==> config.mk <==
export PLATFORM = ihp-sg13g2
export DESIGN_NAME = player_cmd_issuer_flat
export DESIGN_NICKNAME = d
export VERILOG_FILES = /design/src/rtl/player_cmd_issuer_if.sv /design/src/rtl/player_cmd_issuer.sv /design/src/flat_wrapper.sv
export SDC_FILE = /design/constraint.sdc
export NUM_CORES = 1
export LEC_CHECK = 0
export ABC_AREA = 1
export BUFFER_PORTS_ARGS = -buffer_cell sg13g2_buf_2
export CORE_UTILIZATION = 46
export DETAILED_ROUTE_END_ITERATION = 6
export HOLD_SLACK_MARGIN = 0.08
export MAX_ROUTING_LAYER = Metal4
export PLACE_DENSITY = 0.67
export SYNTH_ARGS = -nofsm -noshare
export SYNTH_HDL_FRONTEND = slang
export SYNTH_SLANG_ARGS = --single-unit
==> constraint.sdc <==
create_clock -name clk -period 1.7 [get_ports clk]
set_input_delay 0.34 -clock clk [delete_from_list [all_inputs] [get_ports clk]]
set_output_delay 0.34 -clock clk [all_outputs]
set_load 0.02 [all_outputs]
==> src/rtl/player_cmd_issuer_if.sv <==
// rtl/player_cmd_issuer_if.sv - event, movement and instruction signals of the player command issuer
interface player_cmd_issuer_if #(
  parameter int FIFO_DEPTH = 8
);
  localparam int CW = $clog2(FIFO_DEPTH) + 1;

  logic [3:0]    move_req;
  logic          is_dead;

  logic          sethp_valid;
  logic [7:0]    sethp_value;
  logic          sethp_ready;

  logic          dmg_valid;
  logic [7:0]    dmg_amount;
  logic          dmg_ready;

  logic          heal_valid;
  logic [7:0]    heal_amount;
  logic          heal_ready;

  logic          atk_valid;
  logic [7:0]    atk_amount;
  logic          atk_ready;

  logic [15:0]   instruction;
  logic [CW-1:0] fifo_count;

  // game-logic / input layer side
  modport master (
    output move_req, is_dead,
    output sethp_valid, sethp_value, dmg_valid, dmg_amount,
    output heal_valid, heal_amount, atk_valid, atk_amount,
    input  sethp_ready, dmg_ready, heal_ready, atk_ready,
    input  instruction, fifo_count
  );

  // issuer side
  modport slave (
    input  move_req, is_dead,
    input  sethp_valid, sethp_value, dmg_valid, dmg_amount,
    input  heal_valid, heal_amount, atk_valid, atk_amount,
    output sethp_ready, dmg_ready, heal_ready, atk_ready,
    output instruction, fifo_count
  );
endinterface

==> src/rtl/player_cmd_issuer.sv <==
// rtl/player_cmd_issuer.sv - serialises game events and movement ticks into player instruction words
module player_cmd_issuer #(
  parameter int FIFO_DEPTH  = 8,
  parameter int MOVE_PERIOD = 833333
) (
  input logic               clk,
  input logic               reset,
  player_cmd_issuer_if.slave bus
);
  localparam int AW = $clog2(FIFO_DEPTH);
  localparam int CW = AW + 1;
  localparam int TW = $clog2(MOVE_PERIOD);

  // source index 0..3 is also the grant priority: sethp, dmg, heal, atk
  logic [11:0]   mem [FIFO_DEPTH];
  logic [AW-1:0] wr_ptr, rd_ptr;
  logic [CW-1:0] count;
  logic [CW-1:0] free;
  logic [TW-1:0] tick_cnt;
  logic          move_pending;
  logic [1:0]    rr_ptr;
  logic [15:0]   instr_q;

  logic [3:0]    src_valid, src_ready, push;
  logic [11:0]   src_word [4];
  logic [2:0]    slot_off [4];
  logic [2:0]    push_cnt;
  logic [2:0]    higher;
  logic          pop;
  logic          wrap;
  logic          dir_found;
  logic [1:0]    dir_sel;
  logic [1:0]    cand;

  assign src_valid   = {bus.atk_valid, bus.heal_valid, bus.dmg_valid, bus.sethp_valid};
  assign src_word[0] = {4'b0110, bus.sethp_value};
  assign src_word[1] = {4'b0010, bus.dmg_amount};
  assign src_word[2] = {4'b0001, bus.heal_amount};
  assign src_word[3] = {4'b0011, bus.atk_amount};

  assign free = CW'(FIFO_DEPTH) - count;
  assign pop  = (count != '0);
  assign wrap = (tick_cnt == TW'(MOVE_PERIOD - 1));

  assign bus.sethp_ready = src_ready[0];
  assign bus.dmg_ready   = src_ready[1];
  assign bus.heal_ready  = src_ready[2];
  assign bus.atk_ready   = src_ready[3];
  assign bus.instruction = instr_q;
  assign bus.fifo_count  = count;

  // a source is ready only if a slot remains after every higher-priority valid takes one
  always_comb begin
    higher = '0;
    for (int i = 0; i < 4; i++) begin
      src_ready[i] = (free > CW'(higher));
      higher       = higher + 3'(src_valid[i]);
    end
  end

  // accepted sources fill consecutive slots in priority order
  always_comb begin
    push_cnt = '0;
    for (int i = 0; i < 4; i++) begin
      push[i]     = src_valid[i] & src_ready[i];
      slot_off[i] = push_cnt;
      push_cnt    = push_cnt + 3'(push[i]);
    end
  end

  // round-robin pick of the first held direction at or after rr_ptr
  always_comb begin
    dir_found = 1'b0;
    dir_sel   = rr_ptr;
    cand      = rr_ptr;
    for (int k = 3; k >= 0; k--) begin
      cand = rr_ptr + 2'(k);
      if (bus.move_req[cand]) begin
        dir_found = 1'b1;
        dir_sel   = cand;
      end
    end
  end

  // event storage, written without reset since occupancy is tracked by the pointers
  always_ff @(posedge clk) begin
    for (int i = 0; i < 4; i++) begin
      if (push[i]) mem[wr_ptr + AW'(slot_off[i])] <= src_word[i];
    end
  end

  // queue pointers, output word selection and movement tick bookkeeping
  always_ff @(posedge clk) begin
    if (reset) begin
      wr_ptr       <= '0;
      rd_ptr       <= '0;
      count        <= '0;
      instr_q      <= 16'h0000;
      tick_cnt     <= '0;
      move_pending <= 1'b0;
      rr_ptr       <= 2'd0;
    end else begin
      wr_ptr <= wr_ptr + AW'(push_cnt);
      count  <= count + CW'(push_cnt) - CW'(pop);

      if (pop) begin
        rd_ptr  <= rd_ptr + 1'b1;
        instr_q <= {mem[rd_ptr], 4'h0};
      end else if (move_pending && dir_found && !bus.is_dead) begin
        instr_q <= {4'b0101, 6'b0, dir_sel, 4'h0};
        rr_ptr  <= dir_sel + 2'd1;
      end else begin
        instr_q <= 16'h0000;
      end

      // a pending move is consumed (emitted or dropped) whenever the queue is empty;
      // a fresh tick on that same edge re-arms it
      if (wrap) begin
        tick_cnt     <= '0;
        move_pending <= 1'b1;
      end else begin
        tick_cnt <= tick_cnt + 1'b1;
        if (!pop) move_pending <= 1'b0;
      end
    end
  end
endmodule
==> src/flat_wrapper.sv <==
// flat-port wrapper written by rule: the top's interface ports become plain ports
module player_cmd_issuer_flat 
#(
  parameter int FIFO_DEPTH  = 8,
  parameter int MOVE_PERIOD = 833333
)
  (clk, reset, bus_move_req, bus_is_dead, bus_sethp_valid, bus_sethp_value, bus_dmg_valid, bus_dmg_amount, bus_heal_valid, bus_heal_amount, bus_atk_valid, bus_atk_amount, bus_sethp_ready, bus_dmg_ready, bus_heal_ready, bus_atk_ready, bus_instruction, bus_fifo_count);
  player_cmd_issuer_if #(.FIFO_DEPTH(FIFO_DEPTH)) bus_i ();
  input logic clk;
  input logic reset;
  input wire logic [$bits(bus_i.move_req)-1:0] bus_move_req;
  input wire logic [$bits(bus_i.is_dead)-1:0] bus_is_dead;
  input wire logic [$bits(bus_i.sethp_valid)-1:0] bus_sethp_valid;
  input wire logic [$bits(bus_i.sethp_value)-1:0] bus_sethp_value;
  input wire logic [$bits(bus_i.dmg_valid)-1:0] bus_dmg_valid;
  input wire logic [$bits(bus_i.dmg_amount)-1:0] bus_dmg_amount;
  input wire logic [$bits(bus_i.heal_valid)-1:0] bus_heal_valid;
  input wire logic [$bits(bus_i.heal_amount)-1:0] bus_heal_amount;
  input wire logic [$bits(bus_i.atk_valid)-1:0] bus_atk_valid;
  input wire logic [$bits(bus_i.atk_amount)-1:0] bus_atk_amount;
  output wire logic [$bits(bus_i.sethp_ready)-1:0] bus_sethp_ready;
  output wire logic [$bits(bus_i.dmg_ready)-1:0] bus_dmg_ready;
  output wire logic [$bits(bus_i.heal_ready)-1:0] bus_heal_ready;
  output wire logic [$bits(bus_i.atk_ready)-1:0] bus_atk_ready;
  output wire logic [$bits(bus_i.instruction)-1:0] bus_instruction;
  output wire logic [$bits(bus_i.fifo_count)-1:0] bus_fifo_count;
  assign bus_i.move_req = bus_move_req;
  assign bus_i.is_dead = bus_is_dead;
  assign bus_i.sethp_valid = bus_sethp_valid;
  assign bus_i.sethp_value = bus_sethp_value;
  assign bus_i.dmg_valid = bus_dmg_valid;
  assign bus_i.dmg_amount = bus_dmg_amount;
  assign bus_i.heal_valid = bus_heal_valid;
  assign bus_i.heal_amount = bus_heal_amount;
  assign bus_i.atk_valid = bus_atk_valid;
  assign bus_i.atk_amount = bus_atk_amount;
  assign bus_sethp_ready = bus_i.sethp_ready;
  assign bus_dmg_ready = bus_i.dmg_ready;
  assign bus_heal_ready = bus_i.heal_ready;
  assign bus_atk_ready = bus_i.atk_ready;
  assign bus_instruction = bus_i.instruction;
  assign bus_fifo_count = bus_i.fifo_count;
  player_cmd_issuer #(.FIFO_DEPTH(FIFO_DEPTH), .MOVE_PERIOD(MOVE_PERIOD)) u_core (.clk(clk), .reset(reset), .bus(bus_i));
endmodule
# --- Yosys cells after proc, flatten, opt, wreduce, memory -nomap -nowiden ---
# Memories as Yosys holds them, arrays and structs flattened. A register that Yosys moved wholly into a read port is not among the register bits.
# Cells that the tools add are included.
# Widths: inputs -> output; s select.
word_totals:
  ff_bits: 49
  ram_bits: 88
  inputBits: 43
  mem_count: 1
mem_list:
  columns: ["memory", "depth", "word_bits", "read_ports", "rd_clocked_by_memory_dff", "wr", "line_no", "source"]
  rows:
  - ["u_core.mem", 8, 11, 1, 1, 4, "player_cmd_issuer.sv:15", "logic [11:0] mem [FIFO_DEPTH];"]
op_classes:
  addsub: 18
  order_cmp: 8
  n_eq_ne: 2
  muxes: 30
  bitwise_logic: 5
  reduce_logical: 7
ops:
  columns: ["operator", "n"]
  rows:
  - ["$add 20x1->20 const B", 1]
  - ["$eq 20x20->1 const B", 1]
  - ["$mux 1", 18]
  - ["$mux 16", 1]
  - ["$mux 15", 1]
  - ["$add 3x1->3", 4]
  - ["$lt 2x3->1 const B", 4]
  - ["$add 3x3->3", 3]
  - ["$bmux 1 s2", 4]
  - ["$gt 4x3->1", 2]
  - ["$mux 2", 4]
  - ["$mux 3", 2]
  - ["$add 1x1->2", 2]
  - ["$add 2x1->2 const B", 2]
  - ["$add 2x2->2 const B", 2]
  - ["$add 4x3->4", 1]
  - ["$and 1x1->1", 4]
  - ["$gt 4x1->1", 1]
  - ["$gt 4x1->1 const B", 1]
  - ["$reduce_bool 4->1", 1]
  - ["$reduce_or 2->1", 2]
  - ["$sub 4x1->4", 1]
  - ["$sub 4x4->4 const A", 1]
  - ["$add 3x1->3 const B", 1]
  - ["other kinds (5)", 6]

# --- Logic depth before layout (Yosys ltp) ---
# Gate-level depths: netlist (run 1).
logic_depth:
  depth_word: 11
  ltp_mapped: 21
  ltp_nobuf: 19

# --- Least setup slack after synthesis (run 1) ---
# OpenSTA, ideal clock, no wires.
synth_path:
  path_type: "reg-to-reg"
  start: "register u_core.count[0], in the netlist u_core.bus.fifo_count[0]"
  end: "memory u_core.mem[3][0] (netlist bit)"
  arrival_ns: 1.839
  t_required_ns: 1.581
  setup_slack_ns: -0.258
  stages_incl_launch_ff: 19
  synth_period_minus_slack_ns: 1.958
  path_cell_list: "dfrbpq_1 buf_16 nor2_2 nand3_1 nand2_2 nand2_2 nand2_2 nand2_2 nand2_1 nand2_2 nand2_2 nor2b_2 xnor2_1 nand3_1 nor2b_2 buf_8 nor3_2 nand3_1 nand2_1"
synth_rtl:
  columns: ["element", "line_no", "source"]
  rows:
  - ["start, declared", "player_cmd_issuer.sv:17", "logic [CW-1:0] count;"]
  - ["start signal, assigned", "player_cmd_issuer.sv:104", "count <= count + CW'(push_cnt) - CW'(pop);"]
  - ["end, declared", "player_cmd_issuer.sv:15", null]

==> results of run 1 <==
==> kinds of logic after synthesis <==
logic type	share of synthesized area
buffers and inverters	0.0959
multiplexers	0.00945
XOR/XNOR	0.0132
AND/OR/NAND/NOR	0.276
AO/OA/AOI/OAI	0.174
other	0.000945
flip-flops	0.430
==> registers in the layout, summed over array words and instances, names as in the netlist, named ones only <==
| register | flops |
|---|---|
| u_core.wr_ptr | 3 |
| u_core.rr_ptr | 2 |
| u_core.mem | 88 |
| u_core.move_pending | 1 |
| u_core.tick_cnt | 20 |
| u_core.bus.fifo_count | 4 |
| u_core.bus.instruction | 11 |
| u_core.rd_ptr | 3 |
==> critical path: cells and delay by family (launching register included) <==
family | cells | cell delay, ns
AOI/OAI and AO/OA | 2 | 0.30
and+or+nand+nor | 13 | 0.97
DFF | 1 | 0.22
buffers and inverters | 3 | 0.31
==> layer usage <==
layer,wire [microns],GRT usage,vias to the layer above
Metal5,0,-,-
Metal2,17700,0.232,3971
Metal4,1410,0.000926,0
Metal3,18000,0.182,257
Metal1,-,-,4679
==> cell type report <==
class,count,area [sq um],area share
clock inverters,7,38.1,0.00183
flip-flops and latches,135,6620,0.318
repair buffers,324,3220,0.154
multi-input cells,786,7600,0.364
tie cells,140,1020,0.0487
clock buffers,49,1500,0.0721
inverters,141,851,0.0408
==> cell usage in the layout (no fill, tap or decap), drive strengths merged <==
cell type and count:
buf 373, inv 148, nor2 144, tiehi 135, dfrbpq 135, nand2 135
nand3 122, o21ai 111, a21oi 81, nor3 40, a221oi 39, nand2b 38
a22oi 33, xnor2 11, mux2 8, nor2b 8, and2 7, tielo 5
xor2 3, nand3b 3, nor4 3
==> how the worst max path moves through the flow <==
stage                     slack, ns                     start                 to
after floorplan               -0.24  u_core.bus.fifo_count[0]   u_core.mem[3][1]
after global placement        -0.28           bus_sethp_valid   u_core.mem[7][4]
after detailed placement      -0.32           bus_sethp_valid   u_core.mem[7][4]
after CTS                     -0.14  u_core.bus.fifo_count[0]   u_core.mem[0][0]
after global routing          -0.34  u_core.bus.fifo_count[0]  u_core.mem[0][10]
final                         -0.20  u_core.bus.fifo_count[0]   u_core.mem[3][4]
==> per-stage QoR <==
stage	hold slack, ns	utilization
2_1_floorplan	0.246	-
3_3_place_gp	0.259	0.566
3_5_place_dp	0.273	0.566
4_1_cts	0.106	0.628
5_1_grt	0.107	0.644
6_report	0.131	0.644
==> power by group through the flow <==
| stage | sequential, uW | clock, uW | combinational (uW) |
|---|---|---|---|
| final | 6500 | 4000 | 6320 |
| after global routing | 6590 | 4190 | 6940 |
| after CTS | 6500 | 4020 | 5880 |
| after detailed placement | 6520 | 0 | 5480 |
| after global placement | 6510 | 0 | 5390 |
| after floorplan | 6400 | 0 | 3440 |
==> repair_timing <==
action / 4_1_cts / 5_1_grt
endpoints found under the hold margin: 0 / 0
pin swaps: 42 / 50
hold buffers: 0 / 0
gates resized for setup: 51 / 68
endpoints found under the setup margin: 96 / 100
setup buffers: 36 / 38
==> flow_summary.yaml, run 1 <==
status:
  run_status: "complete, but fails checks"
  violations: "fanout limit, setup timing"
setup_path:
  crit_path_top_delay_cell: "sg13g2_dfrbpq_2"
  worstSetupPathType: "flop to flop"
  critical_path.endpoint_type: "flop"
  endpoint_required_time_on_the_critical_path_ns: 1.96
  worstReg2RegEnd: "u_core.mem[3][4]"
  ff2ff_setup_slack_ns: -0.20
  timing.critical_path.arrival_ns: 2.15
  worst_r2r_startpoint: "u_core.bus.fifo_count[0]"
  cp_max_fo: 8
  cp_slowest_stage_delay_ns: 0.22
  cp-start-kind: "flop"
  rr_worst_depth: 18
  timing.critical_path.mode_cell: "sg13g2_nand2_2"
  crit_chain: "buf_1 > nand2_2 > nand3_1 > nand2_1 > nand2_2 > nand2_2 > nand2_2 > o21ai_1 > nor2_1 > o21ai_1 > nand2_2 > nand3_1 > buf_1 > nor2b_2 > nor3_2 > buf_8 > nand3_1 > nand2_1"
clock_network:
  htree_num_levels: 5
  cts_tree: "done"
  cts.sinks: 135
  clock_tree.buffer_depth: 3
  cts_root_buf: "sg13g2_buf_8"
  cts.reportedPaths.clkPinSlew_ns: 0.03
  clkLatencyLatePin_ns: 0.38
  cts_buffers: 49
floorplan:
  top_level_ports: 67
  die_height_microns: 218
  fp.dieW_microns: 218
  design.die.area_sq_um: 47400
  starting_density_of_the_core: 0.474
  fp.coreArea_sq_um: 32400
  well_tap_count: 0
  rows: 47
logic_synthesis:
  syn_inst: 1135
  most_used_standard_cell_by_instance_count_after_synthesis: "sg13g2_dfrbpq_1"
  synth.top_cells.by_count: "135 x sg13g2_dfrbpq_1, 128 x sg13g2_inv_1, 128 x sg13g2_nor2_1, 122 x sg13g2_nand3_1, 111 x sg13g2_o21ai_1"
  synth_cell_type_count: 32
  ys.flop_type: "sg13g2_dfrbpq_1"
  ys_seq_elements: 135
  netlist_top_cells_area: "sg13g2_dfrbpq_1 43%, sg13g2_nand3_1 7.2%, sg13g2_o21ai_1 6.6%"
  yosys.area.top_type_share: 0.430
  syn_area_per_cell_sq_um: 13.5
  synth.yosys.seq_area_share: 0.430
  synth.largest_area_cell: "sg13g2_dfrbpq_1"
  synth_warnings: 1
  syn_area_sq_um: 15400
global_routing:
  overflow: 0
  global_route_wire_length_before_repair_microns: 56600
  grtUsageTotal: 0.142
  grt_max_degree: 17
  first_global_vias: 8965
  antenna_found_initial: 0
pwr:
  pwr-share-comb: 0.376
  power.clock.fraction: 0.238
  vdd.ir_drop.worst_v: 0.0147
  switching_power_uw: 5130
  power_density_nw_per_um2: 806
  p_total_uw: 16800
  internal_power_uw: 11700
  netSwitchingFraction: 0.305
  leakagePower_uw: 0.862
  pwr-share-seq: 0.387
timing:
  clock.fmax_mhz: 527
  final-setup-viol-count: 92
  clock_period_minus_final_worst_setup_slack_ns: 1.90
  drv_fanout: 1
  final.setup_skew_ns: 0.0110
  slew-limit-headroom: 0.823
  rsz_0062_raised_after_global_routing: "yes"
  fin_tns_setup_ns: -11.64
  layout_worst_path_cycle_share: 1.12
  max_slew.worst_pin.slew_ns: 0.444
  finalHoldViolCount: 0
  timing.final.ws_setup_ns: -0.197
  maxSlewViolCount: 0
drt:
  drt_pre_antenna_iters: 5
  drc_errors: 0
  route.detailed.vias_per_inst: 5.63
  mean_routed_wirelength_per_cell_microns: 23.4
  drt_first_iter_violations: 540
  postRouteWirelength_microns: 37100
  via_count: 8907
  detail-route-antenna-nets: 0
final_layout:
  flow.area_growth_from_synthesis_pct: 35.7
  layout-drive-gt1-share: 0.223
  final_nets: 1620
  final_design_area_no_fill_sq_um: 20900
  num_antenna_cells: 0
  fillerInstances: 1717
  final_cell_count_no_fill: 1582
placement:
  buffer_ports.inserted: 61
  post-place-cells: 1472
  gpl.final_weighted_congestion: 0.682
  dp_hpwl_microns: 29400
  pre_cts_slack_ns: -0.320
  placedInstanceArea_sq_um: 18400
hold_path:
  min_path_cells: 2
  kind_of_path_behind_the_tightest_hold_check: "input port to flop"
  worstHoldEndpoint: "u_core.bus.instruction[5]"
  min_from: "reset"
flow_run:
  drv.max_cap_violation_count: 0
No activity file was read; power rests on OpenSTA's default activity.
==> run 2, diff against run 1 <==
GPL_TIMING_DRIVEN = 0   (was unset)
==> run 2 against run 1 <==
The flow still finishes with violations (fanout limit, setup timing). Worst hold slack improved by 0.017 ns. Critical endpoint is now u_core.mem[7][4]. Count of clock-buffer cells in the layout unchanged. Setup slack lost 0.17 ns. Sequential cell count is the same. Clock skew grew 0.0075 ns. Largest cell class unchanged. Design area fell by 0.30%. Critical path type unchanged.
==> flow_summary.yaml, run 2 (synthesis results as in run 1) <==
pwr:
  power_density_nw_per_um2: 817
  vdd.ir_drop.worst_v: 0.0159
  leakagePower_uw: 0.862
setup_path:
  critical_path.endpoint_type: "flop"
  crit_chain: "inv_4 > nand2_2 > buf_1 > o21ai_1 > nand2_2 > buf_1 > a21oi_2 > o21ai_1 > buf_1 > nor2_1 > o21ai_1 > nand2_2 > nand2_2 > nand2_2 > nor2_2 > inv_4 > o21ai_1 > nand2b_1"
  cp_slowest_stage_delay_ns: 0.23
  cp_max_fo: 8
  crit_path_top_delay_cell: "sg13g2_dfrbpq_2"
  timing.critical_path.mode_cell: "sg13g2_nand2_2"
  worstSetupPathType: "flop to flop"
  timing.critical_path.arrival_ns: 2.33
  rr_worst_depth: 18
  endpoint_required_time_on_the_critical_path_ns: 1.96
  cp-start-kind: "flop"
status:
  run_status: "complete, but fails checks"
  violations: "fanout limit, setup timing"
global_routing:
  first_global_vias: 9216
  global_route_wire_length_before_repair_microns: 63600
  grtUsageTotal: 0.164
  overflow: 0
  antenna_found_initial: 0
  grt_max_degree: 17
placement:
  gpl.final_weighted_congestion: 0.685
  dp_hpwl_microns: 32300
  buffer_ports.inserted: 40
  pre_cts_slack_ns: -0.813
  placedInstanceArea_sq_um: 17300
timing:
  worst_hold_slack_ns: 0.148
  layout_worst_path_cycle_share: 1.22
  slew-limit-headroom: 0.822
  finalHoldViolCount: 0
  timing.final.ws_setup_ns: -0.371
  maxSlewViolCount: 0
  clock_period_minus_final_worst_setup_slack_ns: 2.07
  rsz_0062_raised_after_global_routing: "yes"
  final-setup-viol-count: 97
  drv_fanout: 1
  final.setup_skew_ns: 0.0185
  clock.fmax_mhz: 483
  max_slew.worst_pin.slew_ns: 0.446
floorplan:
  die_height_microns: 218
  design.die.area_sq_um: 47400
  fp.dieW_microns: 218
  fp.coreArea_sq_um: 32400
  starting_density_of_the_core: 0.474
  rows: 47
  top_level_ports: 67
  well_tap_count: 0
final_layout:
  layout_common_cells: "189 x sg13g2_buf_1, 135 x sg13g2_tiehi, 128 x sg13g2_dfrbpq_1, 125 x sg13g2_inv_1, 122 x sg13g2_nand3_1"
  area.sequential_sq_um: 6630
  multi_input_area_sq_um: 7570
  number_of_flip_flops_in_the_largest_register: 88
  post-route-util: 0.642
  fillerInstances: 1715
  num_antenna_cells: 0
  flow.area_growth_from_synthesis_pct: 35.3
  final_nets: 1606
  final_design_area_no_fill_sq_um: 20800
  layout-drive-gt1-share: 0.205
  layout_commonest_cell: "sg13g2_buf_1"
drt:
  detail-route-antenna-nets: 0
  drt_pre_antenna_iters: 4
  via_count: 9415
  drt_first_iter_violations: 857
  mean_routed_wirelength_per_cell_microns: 27.5
  wl_metal4_microns: 3900
  drc_errors: 0
  route.detailed.vias_per_inst: 6.00
  wl_metal3_microns: 19300
  routedLengthmetal2_microns: 19900
  postRouteWirelength_microns: 43100
clock_network:
  cts.sinks: 135
  cts_root_buf: "sg13g2_buf_8"
  cts_tree: "done"
  clkLatencyLatePin_ns: 0.38
  cts_buffers: 49
  cts.reportedPaths.clkPinSlew_ns: 0.03
  htree_num_levels: 5
  clock_tree.buffer_depth: 3
hold_path:
  min_path_cells: 2
  kind_of_path_behind_the_tightest_hold_check: "input port to flop"
flow_run:
  drv.max_cap_violation_count: 0
run 2: cell types whose count changed in the layout (fill, tap and decap cells not counted), moves of 7 or more:
cell / change
sg13g2_buf_16: +7
sg13g2_buf_2: -19
sg13g2_a21oi_1: -7
sg13g2_nand2_1: +11
sg13g2_a21oi_2: +7
sg13g2_buf_8: -9
sg13g2_buf_1: +9
sg13g2_nand2_2: -11
run 2: where the power goes:
part,total [uW],internal (uW),switching (uW)
clock network,3990,2800,1190
logic,6530,2770,3750
registers,6470,6050,419
total,17000,11600,5360
run 2: layout make-up:
type / instances / share of cell area
buffer: 65 / 0.0299
clock buffer: 49 / 0.0723
clock inverter: 7 / 0.00183
inverter: 141 / 0.0408
multi-input combinational: 786 / 0.364
sequential: 135 / 0.319
tie: 140 / 0.0489
timing repair buffer: 245 / 0.123
run 2: critical path, delay by kind of cell, from the launching register on:
family / cells / cell delay (ns)
compound gates: 5 / 0.61
flops: 1 / 0.23
simple gates: 8 / 0.69
buf+inv: 5 / 0.43
run 2: final timing paths:
check / from / endpoint / slack, ns
hold reg to reg: u_core.rd_ptr[2] / u_core.rd_ptr[2] / 0.29
setup / recovery: u_core.bus.fifo_count[0] / u_core.mem[7][4] / -0.37
hold / removal: reset / flop / 0.15
setup reg to reg: u_core.bus.fifo_count[0] / u_core.mem[7][4] / -0.37
run 2: stage by stage:
stage	power (uW)	TNS (ns)	std cells
final	17000	-23.38	1568
after floorplan	9840	-15.49	1273
after CTS	16500	-14.79	1527
after detailed placement	11600	-55.36	1372
after global routing	17800	-38.22	1568
after global placement	11200	-33.78	1313
run 2: timing repair:
| action | in CTS | in global routing |
|---|---|---|
| hold endpoints to repair | 0 | 0 |
| pin swaps | 49 | 35 |
| hold buffers | 0 | 0 |
| setup buffers | 109 | 74 |
| gates resized for setup | 136 | 46 |
| setup endpoints to repair | 99 | 105 |
run 2: metal layers:
metal | GRT usage | part of all wire | up-vias
Metal1 | - | - | 4665
Metal2 | 0.280 | 0.46 | 4245
Metal3 | 0.191 | 0.45 | 505
Metal4 | 0.0139 | 0.091 | 0
Metal5 | - | 0 | -
==> run 3, diff against run 2 <==
--- a/config.mk
+++ b/config.mk
@@ -8,3 +8,3 @@
 export ABC_AREA = 1
-export BUFFER_PORTS_ARGS = -buffer_cell sg13g2_buf_2
+export BUFFER_PORTS_ARGS = -buffer_cell sg13g2_buf_4
 export CORE_UTILIZATION = 46
@@ -12,3 +12,2 @@
 export GPL_TIMING_DRIVEN = 0
-export HOLD_SLACK_MARGIN = 0.08
 export MAX_ROUTING_LAYER = Metal4
==> constraint.sdc (replaced) <==
create_clock -name clk -period 1.7 [get_ports clk]
set_input_delay 0.17 -clock clk [delete_from_list [all_inputs] [get_ports clk]]
set_output_delay 0.17 -clock clk [all_outputs]
set_load 0.02 [all_outputs]
==> run 3 against run 2 <==
The run still ends with fanout limit, setup timing unresolved. Count of clock-buffer cells in the layout increased by 1. Die area did not move. Non-clock buffer count decreased by 2. Setup slack worse by 0.091 ns. Maximum frequency decreased by 4.2%. Design area increased by 2.6%. Combinational power grew 5.8%. Sequential share of layout area down 0.82 points. Sequential power hardly changed. Worst hold slack lost 0.11 ns. Register-to-register slack worse by 0.09 ns. Largest power group unchanged.
==> flow_summary.yaml, run 3 (synthesis results as in run 1) <==
final_layout:
  final_nets: 1604
  final_design_area_no_fill_sq_um: 21300
  layout_common_cells: "186 x sg13g2_buf_1, 135 x sg13g2_tiehi, 129 x sg13g2_dfrbpq_1, 123 x sg13g2_inv_1, 122 x sg13g2_nand3_1"
  num_antenna_cells: 0
  layout_commonest_cell: "sg13g2_buf_1"
  layout-drive-gt1-share: 0.216
  number_of_flip_flops_in_the_largest_register: 88
  flow.area_growth_from_synthesis_pct: 38.8
timing:
  slew-limit-headroom: 0.813
  finalHoldViolCount: 0
  rsz_0062_raised_after_global_routing: "yes"
  timing.final.ws_setup_ns: -0.462
  final.setup_skew_ns: 0.0123
  final-setup-viol-count: 96
  drv_fanout: 1
  max_slew.worst_pin.slew_ns: 0.468
  layout_worst_path_cycle_share: 1.27
  maxSlewViolCount: 0
  clock_period_minus_final_worst_setup_slack_ns: 2.16
  clock.fmax_mhz: 463
status:
  run_status: "complete, but fails checks"
  violations: "fanout limit, setup timing"
floorplan:
  rows: 47
  fp.coreArea_sq_um: 32400
  starting_density_of_the_core: 0.474
  fp.dieW_microns: 218
  die_height_microns: 218
  well_tap_count: 0
  top_level_ports: 67
  design.die.area_sq_um: 47400
pwr:
  internal_power_uw: 11900
  pwr-share-seq: 0.372
  netSwitchingFraction: 0.318
  power_density_nw_per_um2: 817
  vdd.ir_drop.worst_v: 0.0486
  switching_power_uw: 5550
  p_total_uw: 17400
  pwr-share-comb: 0.397
  leakagePower_uw: 0.852
  power.clock.fraction: 0.232
global_routing:
  overflow: 0
  antenna_found_initial: 0
  grtUsageTotal: 0.163
  global_route_wire_length_before_repair_microns: 63200
  first_global_vias: 9192
  grt_max_degree: 17
clock_network:
  clkLatencyLatePin_ns: 0.37
  cts.sinks: 135
  cts_buffers: 49
  cts.reportedPaths.clkPinSlew_ns: 0.03
  cts_root_buf: "sg13g2_buf_8"
  htree_num_levels: 5
  clock_tree.buffer_depth: 3
  cts_tree: "done"
drt:
  detail-route-antenna-nets: 0
  route.detailed.vias_per_inst: 6.06
  drt_pre_antenna_iters: 4
  drt_first_iter_violations: 743
  routedLengthmetal2_microns: 20500
  postRouteWirelength_microns: 44400
  wl_metal3_microns: 19800
  drc_errors: 0
  mean_routed_wirelength_per_cell_microns: 28.3
  wl_metal4_microns: 4150
  via_count: 9499
hold_path:
  min_path_cells: 3
  kind_of_path_behind_the_tightest_hold_check: "input port to flop"
placement:
  buffer_ports.inserted: 40
  gpl.final_weighted_congestion: 0.687
  placedInstanceArea_sq_um: 17500
  pre_cts_slack_ns: -0.810
  dp_hpwl_microns: 32400
setup_path:
  critical_path.endpoint_type: "flop"
  cp_max_fo: 8
  cp-start-kind: "flop"
  rr_worst_depth: 20
  timing.critical_path.arrival_ns: 2.41
  worstSetupPathType: "flop to flop"
  endpoint_required_time_on_the_critical_path_ns: 1.95
flow_run:
  drv.max_cap_violation_count: 0
## run 3: cell count changes in the layout (fill, tap and decap cells not counted), sizes merged
cell         previous run  this run
buf                   359       357
dlygate4sd3             0         1
## run 3: metrics by stage
step                      setup TNS [ns]   util  instances  hold slack (ns)
after floorplan                   -15.49      -       1273            0.246
after global placement            -27.09  0.527       1313            0.259
after detailed placement          -50.35  0.541       1372            0.261
after CTS                         -17.03  0.616       1472           0.0188
after global routing              -49.45  0.658       1567           0.0442
final                             -32.60  0.658       1567           0.0424
## run 3: worst max-delay path, stage by stage (launching register included)
cell and delay (ns):
sg13g2_dfrbpq_2 0.25, sg13g2_inv_4 0.05, sg13g2_nand2_2 0.07, sg13g2_nand3_1 0.14, sg13g2_nand2_1 0.08, sg13g2_nand2_2 0.06
sg13g2_nand2_2 0.04, sg13g2_nand2_2 0.05, sg13g2_o21ai_1 0.14, sg13g2_buf_2 0.13, sg13g2_nand2_2 0.07, sg13g2_buf_1 0.09
sg13g2_o21ai_1 0.05, sg13g2_nand2_2 0.10, sg13g2_nand3_1 0.10, sg13g2_nor2b_2 0.07, sg13g2_buf_16 0.09, sg13g2_nor3_2 0.17
sg13g2_buf_8 0.14, sg13g2_nand3_1 0.08, sg13g2_nand2_1 0.05
## run 3: area by class of cell
class                           instances  area [sq um]
Clock inverter                          7          38.1
Buffer                                 65           633
Inverter                              141           871
Timing Repair Buffer                  243          3010
Clock buffer                           50          1510
Multi-Input combinational cell        786          7630
Fill cell                            1630         11100
Tie cell                              140          1020
Sequential cell                       135          6620
## run 3: timing repair
item                                    CTS  global route
hold buffers                              1             0
resized for setup                       106           116
setup buffers                            44           126
endpoints found under the hold margin     1             0
pin swaps                                26            58
endpoints found under the setup margin  100           104
gates cloned                              0             0
## run 3: layer usage
layer	global-route usage	vias to the layer above	share of wire
Metal1	-	4638	-
Metal2	0.280	4302	0.46
Metal3	0.192	559	0.45
Metal4	0.00731	0	0.093
Metal5	-	-	0
## run 3: power groups by stage
| stage | Clock, uW | Combinational, uW | Sequential (uW) |
|---|---|---|---|
| CTS | 4060 | 5860 | 6470 |
| global route | 4220 | 7490 | 6550 |
| floorplan | 0 | 3440 | 6400 |
| detailed placement | 0 | 5170 | 6490 |
| global placement | 0 | 4850 | 6470 |
| finish | 4040 | 6910 | 6480 |
## run 3: final timing paths
check	start	endpoint	slack, ns
worst max-delay path	u_core.bus.fifo_count[0]	u_core.mem[3][1]	-0.46
worst max register to register	u_core.bus.fifo_count[0]	u_core.mem[3][1]	-0.46
worst min register to register	u_core.rd_ptr[2]	flop	0.29
worst min-delay path	reset	u_core.bus.instruction[12]	0.04
